## src/rtl/jk_drv_pkg.sv

```systemverilog
// Shared state encoding, command codes and latch-behaviour helper for the JK drive sequencer.
package jk_drv_pkg;

    typedef enum logic [1:0] {
        ST_IDLE  = 2'd0,
        ST_SETUP = 2'd1,
        ST_PULSE = 2'd2,
        ST_HOLD  = 2'd3
    } state_e;

    localparam logic [1:0] CMD_HOLD   = 2'b00;
    localparam logic [1:0] CMD_RESET  = 2'b01;
    localparam logic [1:0] CMD_SET    = 2'b10;
    localparam logic [1:0] CMD_TOGGLE = 2'b11;

    // Latch q after one enable pulse with the given {j,k}
    function automatic logic jk_next_q(input logic q, input logic [1:0] c);
        logic r;
        case (c)
            CMD_RESET:  r = 1'b0;
            CMD_SET:    r = 1'b1;
            CMD_TOGGLE: r = ~q;
            default:    r = q;
        endcase
        return r;
    endfunction

endpackage

```

## src/rtl/jk_cmd_fifo.sv

```systemverilog
// Power-of-two command buffer for 2-bit {j,k} commands; pointers wrap naturally.
module jk_cmd_fifo
    import jk_drv_pkg::*;
#(
    parameter int DEPTH = 4
) (
    input  logic       clk,
    input  logic       rst_n,
    input  logic       push_i,
    input  logic       pop_i,
    input  logic [1:0] wdata_i,
    output logic [1:0] rdata_o,
    output logic       full_o,
    output logic       empty_o
);

    localparam int AW = $clog2(DEPTH);

    logic [1:0]    mem_q [DEPTH];
    logic [AW-1:0] wr_ptr_q;
    logic [AW-1:0] rd_ptr_q;
    logic [AW:0]   count_q;
    logic          do_push_s;
    logic          do_pop_s;

    assign full_o    = (count_q == (AW+1)'(DEPTH));
    assign empty_o   = (count_q == '0);
    assign do_push_s = push_i && !full_o;
    assign do_pop_s  = pop_i && !empty_o;
    assign rdata_o   = mem_q[rd_ptr_q];

    // Storage, pointers and occupancy; push and pop in one cycle cancel in the count
    always_ff @(posedge clk or negedge rst_n) begin
        if (!rst_n) begin
            for (int i = 0; i < DEPTH; i++) begin
                mem_q[i] <= CMD_HOLD;
            end
            wr_ptr_q <= '0;
            rd_ptr_q <= '0;
            count_q  <= '0;
        end else begin
            if (do_push_s) begin
                mem_q[wr_ptr_q] <= wdata_i;
                wr_ptr_q        <= wr_ptr_q + AW'(1);
            end
            if (do_pop_s) begin
                rd_ptr_q <= rd_ptr_q + AW'(1);
            end
            case ({do_push_s, do_pop_s})
                2'b10:   count_q <= count_q + (AW+1)'(1);
                2'b01:   count_q <= count_q - (AW+1)'(1);
                default: count_q <= count_q;
            endcase
        end
    end

endmodule

```

## src/rtl/jk_drive_sequencer.sv

```systemverilog
// Sequences buffered {j,k} commands into setup/enable-pulse/hold waveforms for a JK latch.
// Optional latch prediction on q_model is built only when JK_DRV_MODEL_EN is defined.
module jk_drive_sequencer
    import jk_drv_pkg::*;
#(
    parameter int SETUP_CYCLES = 1,
    parameter int PULSE_CYCLES = 2,
    parameter int HOLD_CYCLES  = 1,
    parameter int FIFO_DEPTH   = 4
) (
    input  logic       clk,
    input  logic       rst_n,
    input  logic       cmd_valid,
    input  logic [1:0] cmd,
    output logic       cmd_ready,
    output logic       j,
    output logic       k,
    output logic       enable,
    output logic       busy,
    output logic       q_model
);

    localparam logic [3:0] SETUP_LOAD = 4'(SETUP_CYCLES - 1);
    localparam logic [3:0] PULSE_LOAD = 4'(PULSE_CYCLES - 1);
    localparam logic [3:0] HOLD_LOAD  = 4'(HOLD_CYCLES - 1);

    state_e     state_q, state_d;
    logic [3:0] cnt_q, cnt_d;
    logic [1:0] cmd_q, cmd_d;
    logic       j_q, j_d;
    logic       k_q, k_d;
    logic       en_q, en_d;
    logic       rdy_q;
    logic       push_s;
    logic       pop_s;
    logic       fifo_full_s;
    logic       fifo_empty_s;
    logic [1:0] fifo_rdata_s;

    assign cmd_ready = rdy_q && !fifo_full_s;
    assign push_s    = cmd_valid && cmd_ready;
    assign busy      = !fifo_empty_s || (state_q != ST_IDLE);
    assign j         = j_q;
    assign k         = k_q;
    assign enable    = en_q;

    jk_cmd_fifo #(
        .DEPTH (FIFO_DEPTH)
    ) u_fifo (
        .clk     (clk),
        .rst_n   (rst_n),
        .push_i  (push_s),
        .pop_i   (pop_s),
        .wdata_i (cmd),
        .rdata_o (fifo_rdata_s),
        .full_o  (fifo_full_s),
        .empty_o (fifo_empty_s)
    );

    // Next-state and next-output logic; counters count down to zero in each phase
    always_comb begin
        state_d = state_q;
        cnt_d   = cnt_q;
        cmd_d   = cmd_q;
        j_d     = j_q;
        k_d     = k_q;
        en_d    = en_q;
        pop_s   = 1'b0;
        case (state_q)
            ST_IDLE: begin
                j_d  = 1'b0;
                k_d  = 1'b0;
                en_d = 1'b0;
                if (!fifo_empty_s) begin
                    pop_s   = 1'b1;
                    cmd_d   = fifo_rdata_s;
                    j_d     = fifo_rdata_s[1];
                    k_d     = fifo_rdata_s[0];
                    cnt_d   = SETUP_LOAD;
                    state_d = ST_SETUP;
                end else begin
                    state_d = ST_IDLE;
                end
            end
            ST_SETUP: begin
                if (cnt_q == 4'd0) begin
                    state_d = ST_PULSE;
                    en_d    = 1'b1;
                    // A toggle held enabled for more than one cycle would let the latch oscillate
                    cnt_d   = (cmd_q == CMD_TOGGLE) ? 4'd0 : PULSE_LOAD;
                end else begin
                    cnt_d = cnt_q - 4'd1;
                end
            end
            ST_PULSE: begin
                if (cnt_q == 4'd0) begin
                    state_d = ST_HOLD;
                    en_d    = 1'b0;
                    cnt_d   = HOLD_LOAD;
                end else begin
                    cnt_d = cnt_q - 4'd1;
                end
            end
            ST_HOLD: begin
                if (cnt_q == 4'd0) begin
                    state_d = ST_IDLE;
                    j_d     = 1'b0;
                    k_d     = 1'b0;
                    en_d    = 1'b0;
                end else begin
                    cnt_d = cnt_q - 4'd1;
                end
            end
            default: begin
                state_d = ST_IDLE;
                j_d     = 1'b0;
                k_d     = 1'b0;
                en_d    = 1'b0;
            end
        endcase
    end

    // FSM and output registers; rdy_q holds cmd_ready low until the first edge after reset
    always_ff @(posedge clk or negedge rst_n) begin
        if (!rst_n) begin
            state_q <= ST_IDLE;
            cnt_q   <= 4'd0;
            cmd_q   <= CMD_HOLD;
            j_q     <= 1'b0;
            k_q     <= 1'b0;
            en_q    <= 1'b0;
            rdy_q   <= 1'b0;
        end else begin
            state_q <= state_d;
            cnt_q   <= cnt_d;
            cmd_q   <= cmd_d;
            j_q     <= j_d;
            k_q     <= k_d;
            en_q    <= en_d;
            rdy_q   <= 1'b1;
        end
    end

`ifdef JK_DRV_MODEL_EN
    logic q_model_q;
    logic q_upd_s;

    assign q_upd_s = (state_q == ST_PULSE) && (cnt_q == 4'd0);
    assign q_model = q_model_q;

    // Predicted latch state, advanced as the enable pulse ends
    always_ff @(posedge clk or negedge rst_n) begin
        if (!rst_n) begin
            q_model_q <= 1'b0;
        end else if (q_upd_s) begin
            q_model_q <= jk_next_q(q_model_q, cmd_q);
        end else begin
            q_model_q <= q_model_q;
        end
    end
`else
    assign q_model = 1'b0;
`endif

endmodule

```

## config.mk

```make
export PLATFORM = ihp-sg13g2
export DESIGN_NAME = jk_drive_sequencer
export DESIGN_NICKNAME = d
export VERILOG_FILES = /design/src/rtl/jk_drv_pkg.sv /design/src/rtl/jk_cmd_fifo.sv /design/src/rtl/jk_drive_sequencer.sv
export SDC_FILE = /design/constraint.sdc
export NUM_CORES = 1
export LEC_CHECK = 0
export ABC_AREA = 1
export BUFFER_PORTS_ARGS = -buffer_cell sg13g2_buf_2
export CELL_PAD_IN_SITES_DETAIL_PLACEMENT = 1
export CELL_PAD_IN_SITES_GLOBAL_PLACEMENT = 2
export CORE_MARGIN = 17
export CORE_UTILIZATION = 40
export CTS_BUF_LIST = sg13g2_buf_8 sg13g2_buf_16
export CTS_CLUSTER_SIZE = 8
export DETAILED_ROUTE_END_ITERATION = 8
export PLACE_DENSITY = 0.93
export SLEW_MARGIN = 5
export SYNTH_ARGS = -nofsm -noshare
export SYNTH_HDL_FRONTEND = slang
export SYNTH_SLANG_ARGS = --single-unit
```

## constraint.sdc

```tcl
create_clock -name clk -period 1.7 [get_ports clk]
set_input_delay 0.425 -clock clk [delete_from_list [all_inputs] [get_ports clk]]
set_output_delay 0.425 -clock clk [all_outputs]
set_load 0.01 [all_outputs]
```

==> parameters.txt, run 1 <==
Parameter                              Value

Global routing
  Overall track demand over capacity in global routing ... 0.0467
  Antenna violations before repair ... 0
  Global-route wire length before repair ... 6390 um
  Pin count of the biggest net entering global routing ... 9
  Overflow left after global routing ... 0
  Number of global-route vias before repair ... 1030

Cells and area
  Count of antenna diodes in the layout ... 0
  Number of filler instances in the final layout ... 375
  Ratio of cells with drive above 1 in the final layout ... 0.211
  Signed area change from the synthesized netlist to the final layout ... 8.42%
  Final Net Count ... 167

Drt
  Routed wl Metal3 ... 1500 um
  Routed wire length ... 3850 um
  Vias ... 939
  DRC marker count from the first detailed-route iteration ... 50
  Number of optimization iterations in the first detailed-route pass ... 3
  Avg Vias per Cell ... 5.83
  Detail Route Metal4 WL ... 21 um
  Antenna-violating nets left ... 0
  Routed length on Metal2 ... 2330 um
  Remaining design rule violation count ... 0
  Mean routed wirelength per cell ... 23.9 um

Timing
  # setup viols final ... 0
  Relative slew slack ... 0.841
  Total negative slack ... 0 ns
  Portion of the clock cycle consumed by the worst path in the final layout ... 0.720
  Number of max-slew violations in the final report ... 0
  RSZ-0062 raised after global routing ... false
  Hold slack final ... 0.293 ns
  Number of hold violations in the final report ... 0
  Final setup skew ... 0.00163 ns
  Transition time at the pin with the least slew margin ... 0.399 ns
  Pins over their fanout limit ... 0
  Post-layout min period ... 1.22 ns
  Highest clock rate ... 817 MHz

Floorplanning
  Placement Rows ... 19
  Tap cells ... 0
  Die Outline Area ... 12300 um2
  Horizontal die dimension ... 111 um
  Initial cell density of the core ... 0.433
  Count of pins on the block boundary ... 11
  Chip Height ... 111 um
  Core region area ... 5480 um2

Critical path
  Maximum fanout count along the critical path ... 5
  Required time of the worst setup path ... 1.27 ns
  Stage delay of the slowest cell on the critical path ... 0.20 ns
  Buffers plus inverters on the worst setup path ... 1
  Sequence of cells on the critical path ... nor2_2, nand3_1, buf_2
  Data arrival time of the worst path ... 0.80 ns
  Startpoint Class ... register
  Capturing element type of the critical path ... output pin
  Type of the worst setup path ... reg2out
  Worst-path cell with the longest stage delay ... sg13g2_dfrbpq_1
  Kind of cell adding the most delay to the critical path ... simple AND/OR/NAND/NOR gates

Synthesis
  Main combinational cell family by area after synthesis ... simple AND/OR/NAND/NOR gates
  Cell variety after synth ... 23
  Mux cell area share after synthesis ... 0
  Number of warnings issued by yosys ... 1
  Synthesized-area fraction occupied by ao, oa, aoi and oai cells ... 0.116
  Area share of xor/xnor cells in the synthesized design ... 0.0490
  Sequential area share after synthesis ... 0.558
  Post-synthesis cell count ... 146
  Post-Synthesis Net Count ... 151
  Top FF cell, synth ... sg13g2_dfrbpq_1
  Area of the mapped netlist ... 2370 um2
  Share of synthesized cell area in and, or, nand and nor gates ... 0.208
  Average instance area after synthesis ... 16.2 um2
  Flops & latches, synth ... 27

Run status
  Result of the run ... completed

Clock network
  CTS tree ... built
  Setup bufs post-CTS ... 0
  Register clock-pin slew on the reported worst setup and hold paths ... 0.03 ns
  Clock Tree Buf Depth ... 2
  Clock sinks ... 27
  Clock latency on the worst-skew pair ... 0.14 ns
  Htree depth ... 2
  Clock buffers created by TritonCTS ... 5
  Root Buffer ... sg13g2_buf_8
  Number of buffers inserted for hold repair after clock tree synthesis ... 0
  Number of gates resized after CTS ... 0

Placed design
  Number of port buffers ... 9
  Detailed-placement wirelength estimate ... 3090 um
  RePlAce Congestion ... 0.468

Power and ir drop
  Power density relative to cell area ... 928 nW/um2
  Leakage dissipation ... 180 nW
  VDD IR max ... 2.68 mV

Hold path
  Min-delay worst type ... reg2reg

Run
  Maximum capacitance violations ... 0
[per-stage QoR]
stage	area, um2	total power [mW]	setup WS (ns)	instances	utilization
finish	2570	2.39	0.476	161	0.469
global route	2570	2.53	0.367	161	0.469
CTS	2570	2.41	0.439	161	0.469
detailed placement	2450	2.04	0.314	155	0.447
global placement	2450	1.98	0.457	155	0.447
floorplan	2370	1.85	0.739	146	-
[layout by cell type, fill, tap and decap left out, types with 7 or more instances in the layout]
master / Yosys / layout
sg13g2_dfrbpq_1: 27 / 27
sg13g2_o21ai_1: 20 / 20
sg13g2_inv_1: 21 / 22
sg13g2_a21oi_1: 9 / 9
sg13g2_buf_2: 0 / 10
sg13g2_xnor2_1: 7 / 7
sg13g2_nand2_2: 8 / 8
sg13g2_nand2_1: 23 / 23
[path summary, 6_finish.rpt]
kind	end	slack (ns)	cells after the start	from
max in group asynchronous	cmd_q[0]	0.73	3	rst_n
worst min-delay path	cnt_q[3]	0.29	1	cnt_q[3]
worst max register to register	u_fifo.mem_q[0]	0.48	6	u_fifo.count_q[0]
worst max-delay path	busy	0.48	3	u_fifo.count_q[0]
min in group asynchronous	u_fifo.wr_ptr_q[1]	0.51	1	rst_n
worst min register to register	cnt_q[3]	0.29	1	cnt_q[3]
[per-layer routing]
| layer | up-vias | part of all wire | global-route usage |
|---|---|---|---|
| Metal1 | 508 | - | - |
| Metal2 | 429 | 0.61 | 0.126 |
| Metal3 | 2 | 0.39 | 0.0678 |
| Metal4 | 0 | 0.0055 | 0 |
| Metal5 | - | 0 | 0 |
[area by class of cell]
| class | instances | area, um2 | area share |
|---|---|---|---|
| clock buffers | 5 | 118 | 0.0459 |
| clock inverters | 1 | 5.44 | 0.00212 |
| inverters | 22 | 122 | 0.0473 |
| multi-input cells | 92 | 884 | 0.344 |
| flip-flops and latches | 27 | 1320 | 0.514 |
| tie cells | 2 | 14.5 | 0.00565 |
| repair buffers | 12 | 105 | 0.0409 |
[synth_stat cells, types with 2 or more instances]
cell type	number	area [um2]
sg13g2_a21oi_1	9	81.6
sg13g2_buf_1	2	14.5
sg13g2_dfrbpq_1	27	1320
sg13g2_inv_1	21	114
sg13g2_nand2_1	23	167
sg13g2_nand2_2	8	87.1
sg13g2_nand2b_2	2	29.0
sg13g2_nand3_1	5	45.4
sg13g2_nor2_1	5	36.3
sg13g2_nor2_2	4	43.5
sg13g2_nor2b_2	2	25.4
sg13g2_nor3_2	2	32.7
sg13g2_o21ai_1	20	181
sg13g2_xnor2_1	7	102
[worst register-to-register path, stage delays in order (launching register included)]
cell and delay, ns:
sg13g2_dfrbpq_1 0.21, sg13g2_nor2_2 0.09, sg13g2_nand2_2 0.04, sg13g2_nand3_1 0.33, sg13g2_nor2b_2 0.19, sg13g2_nand2_2 0.11
sg13g2_o21ai_1 0.11
[power breakdown]
part | total [mW] | switching, mW | internal, mW
logic | 0.630 | 0.371 | 0.259
registers | 1.39 | 0.138 | 1.26
clock network | 0.361 | 0.142 | 0.219
total | 2.39 | 0.651 | 1.73
[cells by family (layout without fill, tap and decap cells)]
group | after synthesis | count (layout)
AO/OA/AOI/OAI | 30 | 30
XOR/XNOR | 8 | 8
buffers and inverters | 25 | 40
flip-flops | 27 | 27
other | 2 | 2
AND/OR/NAND/NOR | 54 | 54
[flip-flops by register name, indices dropped and copies added (netlist names)]
| register | count |
|---|---|
| cmd_q | 2 |
| state_q | 2 |
| k | 1 |
| u_fifo.wr_ptr_q | 2 |
| rdy_q | 1 |
| u_fifo.rd_ptr_q | 2 |
| cnt_q | 4 |
| j | 1 |
| u_fifo.count_q | 3 |
| u_fifo.mem_q | 8 |
| enable | 1 |
(Power assumes the default switching activity.)
==> run 2: changes to the inputs <==
--- a/config.mk
+++ b/config.mk
@@ -5,7 +5,7 @@
 export SDC_FILE = /design/constraint.sdc
 export NUM_CORES = 1
 export LEC_CHECK = 0
-export ABC_AREA = 1
+export ABC_AREA = 0
 export BUFFER_PORTS_ARGS = -buffer_cell sg13g2_buf_2
 export CELL_PAD_IN_SITES_DETAIL_PLACEMENT = 1
 export CELL_PAD_IN_SITES_GLOBAL_PLACEMENT = 2
@@ -14,7 +14,7 @@
 export CTS_BUF_LIST = sg13g2_buf_8 sg13g2_buf_16
 export CTS_CLUSTER_SIZE = 8
 export DETAILED_ROUTE_END_ITERATION = 8
-export PLACE_DENSITY = 0.93
+export PLACE_DENSITY = 0.89
 export SLEW_MARGIN = 5
 export SYNTH_ARGS = -nofsm -noshare
 export SYNTH_HDL_FRONTEND = slang
==> constraint.sdc (replaced) <==
create_clock -name clk -period 1.2 [get_ports clk]
set_input_delay 0.3 -clock clk [delete_from_list [all_inputs] [get_ports clk]]
set_output_delay 0.3 -clock clk [all_outputs]
set_load 0.01 [all_outputs]
==> run 2 against run 1 <==
- worst setup slack lost 0.41 ns
- hold slack improved by 0.010 ns
- sequential share of layout area down 0.57 points
- area after synthesis shrank 0.15%
- routed wire length decreased by 6.5%
- via count is 5.1% lower
- global-route usage down 0.071 points
- power grew 38%
- clock power rose by 42%
- sequential power is 41% higher
- register-to-register slack lost 0.29 ns
- largest cell class unchanged
- highest routed layer unchanged
==> parameters.txt, run 2 <==
Parameter                              Value

Synthesis
  Post-synthesis cell count ... 119 (-18%)
  Post-Synthesis Net Count ... 124 (-18%)
  Area of the mapped netlist ... 2370 um2 (-0.15%)
  Top cells by area, synth ... sg13g2_dfrbpq_1, sg13g2_mux2_1, sg13g2_o21ai_1, sg13g2_mux4_1, sg13g2_nand2_1
  Share of the synthesized area in the top cell type ... 0.559 (+0.000846)
  Cell variety after synth ... 30 (+30%)
  Sequential area share after synthesis ... 0.559 (+0.000846)
  Top FF cell, synth ... sg13g2_dfrbpq_1
  Flops & latches, synth ... 27 (unchanged)
  Average instance area after synthesis ... 19.9 um2 (+23%)
  Dominant cell by count in the synthesized netlist ... sg13g2_dfrbpq_1
  Number of warnings issued by yosys ... 1 (unchanged)
  Biggest area consumer among synthesized cells ... sg13g2_dfrbpq_1
  Top post-synthesis cells by count ... sg13g2_dfrbpq_1, sg13g2_o21ai_1, sg13g2_mux2_1, sg13g2_nand2_1

Power and ir drop
  Leakage dissipation ... 180 nW (about the same)
  Power density relative to cell area ... 1260 nW/um2 (+36%)
  VDD IR max ... 6.57 mV (+140%)

Drt
  Avg Vias per Cell ... 6.36 (+9.1%)
  DRC marker count from the first detailed-route iteration ... 34 (-32%)
  Mean routed wirelength per cell ... 25.7 um (+7.6%)
  Number of optimization iterations in the first detailed-route pass ... 4 (+1)
  Vias ... 891 (-5.1%)
  Routed wire length ... 3600 um (-6.5%)
  Remaining design rule violation count ... 0 (unchanged)
  Antenna-violating nets left ... 0 (unchanged)

Critical path
  Data arrival time of the worst path ... 0.83 ns (+0.03 ns)
  Required time of the worst setup path ... 0.90 ns (-0.37 ns)
  Sequence of cells on the critical path ... nor3_2, nand2_2, buf_2
  Startpoint Class ... register
  Worst-path cell with the longest stage delay ... sg13g2_dfrbpq_1
  Stage delay of the slowest cell on the critical path ... 0.25 ns (+0.05 ns)
  Type of the worst setup path ... reg2out
  Capturing element type of the critical path ... output pin
  Maximum fanout count along the critical path ... 8 (+3)

Cells and area
  Registers with the most flip-flops ... u_fifo.mem_q (8), cnt_q (4), u_fifo.count_q (3)
  Sequential cell area ... 1320 um2 (unchanged)
  Final core utilization ... 0.474 (+0.00530)
  Most common library cell in the layout ignoring fill and taps ... sg13g2_dfrbpq_1
  Count of antenna diodes in the layout ... 0 (unchanged)
  Number of filler instances in the final layout ... 365 (-2.7%)
  Footprint of the multi-input gates ... 958 um2 (+8.4%)
  Largest register FFs ... 8 (unchanged)
  Ratio of cells with drive above 1 in the final layout ... 0.171 (-0.0398)
  Signed area change from the synthesized netlist to the final layout ... 9.81%
  Final Net Count ... 146 (-13%)
  Most used cells in the layout excluding fill and tap cells ... sg13g2_dfrbpq_1, sg13g2_o21ai_1, sg13g2_nand2_1, sg13g2_mux2_1, sg13g2_buf_2
  Largest register by flop count ... u_fifo.mem_q

Clock network
  Number of gates resized after CTS ... 0 (unchanged)
  Clock sinks ... 27 (unchanged)
  Htree depth ... 2 (unchanged)
  Register clock-pin slew on the reported worst setup and hold paths ... 0.03 ns (about the same)
  Root Buffer ... sg13g2_buf_8
  Clock Tree Buf Depth ... 2 (unchanged)
  CTS tree ... built
  Clock buffers created by TritonCTS ... 5 (unchanged)
  Clock latency on the worst-skew pair ... 0.14 ns (about the same)

Timing
  # setup viols final ... 0 (unchanged)
  Relative slew slack ... 0.917 (+0.0756)
  Portion of the clock cycle consumed by the worst path in the final layout ... 0.941
  RSZ-0062 raised after global routing ... false
  Final setup skew ... 0.00133 ns (-0.000296 ns)
  Pins over their fanout limit ... 0 (unchanged)
  Total negative slack ... 0 ns (unchanged)
  Number of max-slew violations in the final report ... 0 (unchanged)
  Transition time at the pin with the least slew margin ... 0.209 ns (-0.189 ns)
  Highest clock rate ... 885 MHz
  Post-layout min period ... 1.13 ns
  Number of hold violations in the final report ... 0 (unchanged)

Hold path
  Min-delay worst type ... reg2reg

Floorplanning
  Core region area ... 5480 um2 (unchanged)
  Die Outline Area ... 12300 um2 (about the same)
  Tap cells ... 0 (unchanged)
  Chip Height ... 111 um (about the same)
  Initial cell density of the core ... 0.432 (-0.000662)
  Placement Rows ... 19 (unchanged)
  Horizontal die dimension ... 111 um (about the same)
  Count of pins on the block boundary ... 11 (unchanged)

Global routing
  Antenna violations before repair ... 0 (unchanged)
  Global-route wire length before repair ... 6140 um (-3.8%)
  Pin count of the biggest net entering global routing ... 9 (unchanged)
  Peak-usage layer in the global routing report ... Metal2
  Number of global-route vias before repair ... 960 (-6.8%)
  Metal2 usage in global routing ... 0.121 (-0.00557)
  Metal3 Resource Use GR ... 0.0695 (+0.00175)
  Overflow left after global routing ... 0 (unchanged)
  Global routing usage on Metal4 ... 0 (unchanged)
  Overall track demand over capacity in global routing ... 0.0460 (-0.000706)

Placed design
  Number of port buffers ... 9 (unchanged)
  RePlAce Congestion ... 0.467 (-0.13%)
  Detailed-placement wirelength estimate ... 2800 um (-9.4%)

Run
  Maximum capacitance violations ... 0 (unchanged)

Run status
  Result of the run ... completed
## run 2: cell types whose count changed after synthesis, sizes merged, moves of 4 or more
cell   change
nor3       +4
xnor2      -4
mux2      +10
inv       -16
nand2     -19
o21ai      -8
## run 2: worst paths after layout
check,from,to,slack [ns],cells after the start
min reg2reg,j,j,0.30,2
max reg2reg,state_q[1],u_fifo.count_q[2],0.19,5
min,j,j,0.30,2
max,u_fifo.count_q[1],busy,0.07,3
max in group asynchronous,rst_n,cnt_q[0],0.58,2
min in group asynchronous,rst_n,u_fifo.wr_ptr_q[0],0.39,1
## run 2: final cells by class
type,count,share of cell area
flip-flops and latches,27,0.509
multi-input cells,81,0.368
repair buffers,18,0.0572
clock buffers,5,0.0454
inverters,6,0.0126
tie cells,2,0.00558
clock inverters,1,0.00209
## run 2: power breakdown
group | internal [mW] | switching, mW
Clock | 0.310 | 0.204
Combinational | 0.442 | 0.370
Sequential | 1.73 | 0.231
Total | 2.48 | 0.805
## run 2: metrics by stage
| stage | worst slack, ns | total power [mW] | hold WS [ns] | cells | cell area [um2] |
|---|---|---|---|---|---|
| finish | 0.0706 | 3.29 | 0.303 | 140 | 2600 |
| global route | 0.00787 | 3.47 | 0.327 | 140 | 2600 |
| CTS | 0.0360 | 3.30 | 0.307 | 138 | 2590 |
| detailed placement | 0.134 | 2.78 | 0.297 | 132 | 2460 |
| global placement | 0.172 | 2.71 | 0.286 | 132 | 2460 |
| floorplan | 0.270 | 2.55 | 0.276 | 119 | 2370 |
## run 2: kinds of logic (layout without fill, tap and decap cells)
family          after synthesis  after routing  synth area share
flops                        27             27             0.559
buf+inv                       9             30            0.0307
xor+xnor                      6              6            0.0368
simple gates                 41             41             0.168
mux                          12             12             0.109
other cells                   2              2           0.00613
compound gates               22             22            0.0912
## run 2: timing repair
item                                    4_1_cts  5_1_grt
setup buffers                                 0        2
endpoints found under the setup margin        0        1
hold buffers                                  0        0
## run 2: critical path: cells and delay by family (launching register included)
kind	cells	cell delay, ns
buf+inv	1	0.12
flops	1	0.25
simple gates	2	0.32
## run 2: routing by layer
metal	up-vias	routed length [um]
Metal5	-	0
Metal4	0	35
Metal3	9	1510
Metal2	409	2060
Metal1	473	-
==> run 3: changes to the inputs <==
==> constraint.sdc (replaced) <==
create_clock -name clk -period 1.13 [get_ports clk]
set_input_delay 0.2825 -clock clk [delete_from_list [all_inputs] [get_ports clk]]
set_output_delay 0.2825 -clock clk [all_outputs]
set_load 0.01 [all_outputs]
==> run 3 against run 2 <==
- core utilization up 0.099 points
- hold slack worse by 0.0010 ns
- sequential power up 6%
- critical path type unchanged
==> parameters.txt, run 3 (synthesis gave the netlist of run 2 again) <==
Parameter                              Value

Placed design
  RePlAce Congestion ... 0.467 (unchanged)
  Detailed-placement wirelength estimate ... 2800 um (unchanged)
  Placed instance count ... 132 (unchanged)
  Number of port buffers ... 9 (unchanged)

Timing
  RSZ-0062 raised after global routing ... false
  Total negative slack ... 0 ns (unchanged)
  Pins over their fanout limit ... 0 (unchanged)
  Transition time at the pin with the least slew margin ... 0.202 ns (-0.00760 ns)
  Highest clock rate ... 952 MHz
  Portion of the clock cycle consumed by the worst path in the final layout ... 0.930
  Final setup skew ... 0.00193 ns (+0.000596 ns)
  Relative slew slack ... 0.920 (+0.00303)
  Number of hold violations in the final report ... 0 (unchanged)
  # setup viols final ... 0 (unchanged)
  Number of max-slew violations in the final report ... 0 (unchanged)
  Post-layout min period ... 1.05 ns

Hold path
  Min-delay worst type ... reg2reg
  Hold path startpoint ... j

Power and ir drop
  Leakage dissipation ... 180 nW (-0.31%)
  VDD IR max ... 13.4 mV (+100%)
  Power density relative to cell area ... 1340 nW/um2 (+6.3%)

Cells and area
  Post-route non-filler standard cell count ... 140 (unchanged)
  Final Net Count ... 146 (unchanged)
  Ratio of cells with drive above 1 in the final layout ... 0.193 (+0.0214)
  Signed area change from the synthesized netlist to the final layout ... 10.0%
  Final core utilization ... 0.475 (+0.000993)
  Most used cells in the layout excluding fill and tap cells ... sg13g2_dfrbpq_1, sg13g2_o21ai_1, sg13g2_buf_2
  Largest register by flop count ... u_fifo.mem_q
  Count of antenna diodes in the layout ... 0 (unchanged)
  Registers with the most flip-flops ... u_fifo.mem_q (8), cnt_q (4), u_fifo.count_q (3)
  Number of filler instances in the final layout ... 367 (+0.55%)
  Largest register FFs ... 8 (unchanged)
  Most common library cell in the layout ignoring fill and taps ... sg13g2_dfrbpq_1

Run status
  Result of the run ... completed

Critical path
  Type of the worst setup path ... reg2out
  Startpoint Class ... register
  Worst-path cell with the longest stage delay ... sg13g2_dfrbpq_2
  CP Launch Point ... u_fifo.count_q[1]
  Buffers plus inverters on the worst setup path ... 1 (unchanged)
  RR Startpoint ... state_q[1]
  Capturing element type of the critical path ... output pin
  Maximum fanout count along the critical path ... 8 (unchanged)
  Required time of the worst setup path ... 0.85 ns (-0.05 ns)
  Data arrival time of the worst path ... 0.77 ns (-0.06 ns)
  Stage delay of the slowest cell on the critical path ... 0.23 ns (-0.02 ns)
  Sequence of cells on the critical path ... nor3_2, nand2_2, buf_2
  Kind of cell adding the most delay to the critical path ... simple AND/OR/NAND/NOR gates

Clock network
  Root Buffer ... sg13g2_buf_8
  CTS tree ... built
  Register clock-pin slew on the reported worst setup and hold paths ... 0.03 ns (about the same)
  Htree depth ... 2 (unchanged)
  Clock Tree Buf Depth ... 2 (unchanged)
  Clock latency on the worst-skew pair ... 0.14 ns (about the same)
  Clock buffers created by TritonCTS ... 5 (unchanged)
  Clock sinks ... 27 (unchanged)

Run
  Maximum capacitance violations ... 0 (unchanged)

Drt
  Routed wl Metal3 ... 1490 um (-1.4%)
  Routed length on Metal2 ... 2130 um (+3.6%)
  Vias ... 888 (-0.34%)
  Mean routed wirelength per cell ... 25.9 um (+0.81%)
  Avg Vias per Cell ... 6.34 (-0.34%)
  Detail Route Metal4 WL ... 10 um (-71%)
  DRC marker count from the first detailed-route iteration ... 33 (-2.9%)
  Routed wire length ... 3630 um (+0.81%)
  Antenna-violating nets left ... 0 (unchanged)
  Number of optimization iterations in the first detailed-route pass ... 4 (unchanged)
  Remaining design rule violation count ... 0 (unchanged)

Floorplanning
  Initial cell density of the core ... 0.432 (unchanged)
  Placement Rows ... 19 (unchanged)
  Count of pins on the block boundary ... 11 (unchanged)
  Tap cells ... 0 (unchanged)
  Core region area ... 5480 um2 (unchanged)
  Die Outline Area ... 12300 um2 (unchanged)
  Chip Height ... 111 um (unchanged)
  Horizontal die dimension ... 111 um (unchanged)

Global routing
  Overflow left after global routing ... 0 (unchanged)
  Global-route wire length before repair ... 6140 um (unchanged)
  Overall track demand over capacity in global routing ... 0.0461 (+0.0000842)
  Antenna violations before repair ... 0 (unchanged)
  Number of global-route vias before repair ... 962 (+0.21%)
  Pin count of the biggest net entering global routing ... 9 (unchanged)
[run 3: cell types whose count changed in the layout (fill, tap and decap cells not counted)]
cell	previous run	this run
sg13g2_dfrbpq_1	27	25
sg13g2_dfrbpq_2	0	2
sg13g2_buf_2	10	11
sg13g2_buf_1	8	7
[run 3: worst paths after layout]
check / endpoint / slack (ns) / cells after the start
setup / recovery: busy / 0.08 / 3
hold / removal: j / 0.30 / 2
setup reg to reg: u_fifo.count_q[2] / 0.12 / 5
hold reg to reg: j / 0.30 / 2
max in group asynchronous: cnt_q[0] / 0.53 / 2
min in group asynchronous: u_fifo.wr_ptr_q[0] / 0.37 / 1
[run 3: what timing repair did]
| item | CTS | global route |
|---|---|---|
| gates resized for setup | 0 | 2 |
| endpoints found under the setup margin | 1 | 1 |
| endpoints found under the hold margin | 0 | 0 |
| hold buffers | 0 | 0 |
| pin swaps | 1 | 1 |
| setup buffers | 1 | 1 |
[run 3: worst register-to-register path: stages (launching register included)]
cell and delay [ns]:
sg13g2_dfrbpq_1 0.27, sg13g2_nor2_2 0.08, sg13g2_buf_2 0.12, sg13g2_nor2_1 0.17, sg13g2_and4_1 0.20, sg13g2_nor3_1 0.04
[run 3: area by class of cell]
class                           count  area (um2)  share of cell area
Clock buffer                        5         118              0.0453
Clock inverter                      1        5.44             0.00209
Inverter                            6        32.7              0.0125
Multi-Input combinational cell     81         958               0.368
Sequential cell                    27        1330               0.509
Tie cell                            2        14.5             0.00557
Timing Repair Buffer               18         151              0.0578
[run 3: metrics by stage]
| stage | cell area (um2) | worst slack (ns) | power (mW) | hold slack (ns) |
|---|---|---|---|---|
| finish | 2610 | 0.0797 | 3.50 | 0.302 |
| global route | 2610 | 0.0210 | 3.70 | 0.327 |
| CTS | 2590 | 0.00835 | 3.51 | 0.307 |
| detailed placement | 2460 | 0.0815 | 2.95 | 0.297 |
| global placement | 2460 | 0.120 | 2.88 | 0.286 |
| floorplan | 2370 | 0.218 | 2.71 | 0.276 |
[run 3: layer usage]
| layer | share of wire | track usage |
|---|---|---|
| Metal2 | 0.59 | 0.121 |
| Metal3 | 0.41 | 0.0698 |
| Metal4 | 0.0028 | 0 |
| Metal5 | 0 | 0 |
[run 3: where the power goes]
part	total (mW)	internal [mW]	switching, mW
combinational	0.869	0.475	0.394
clock	0.547	0.329	0.218
sequential	2.08	1.84	0.243
total	3.50	2.64	0.855
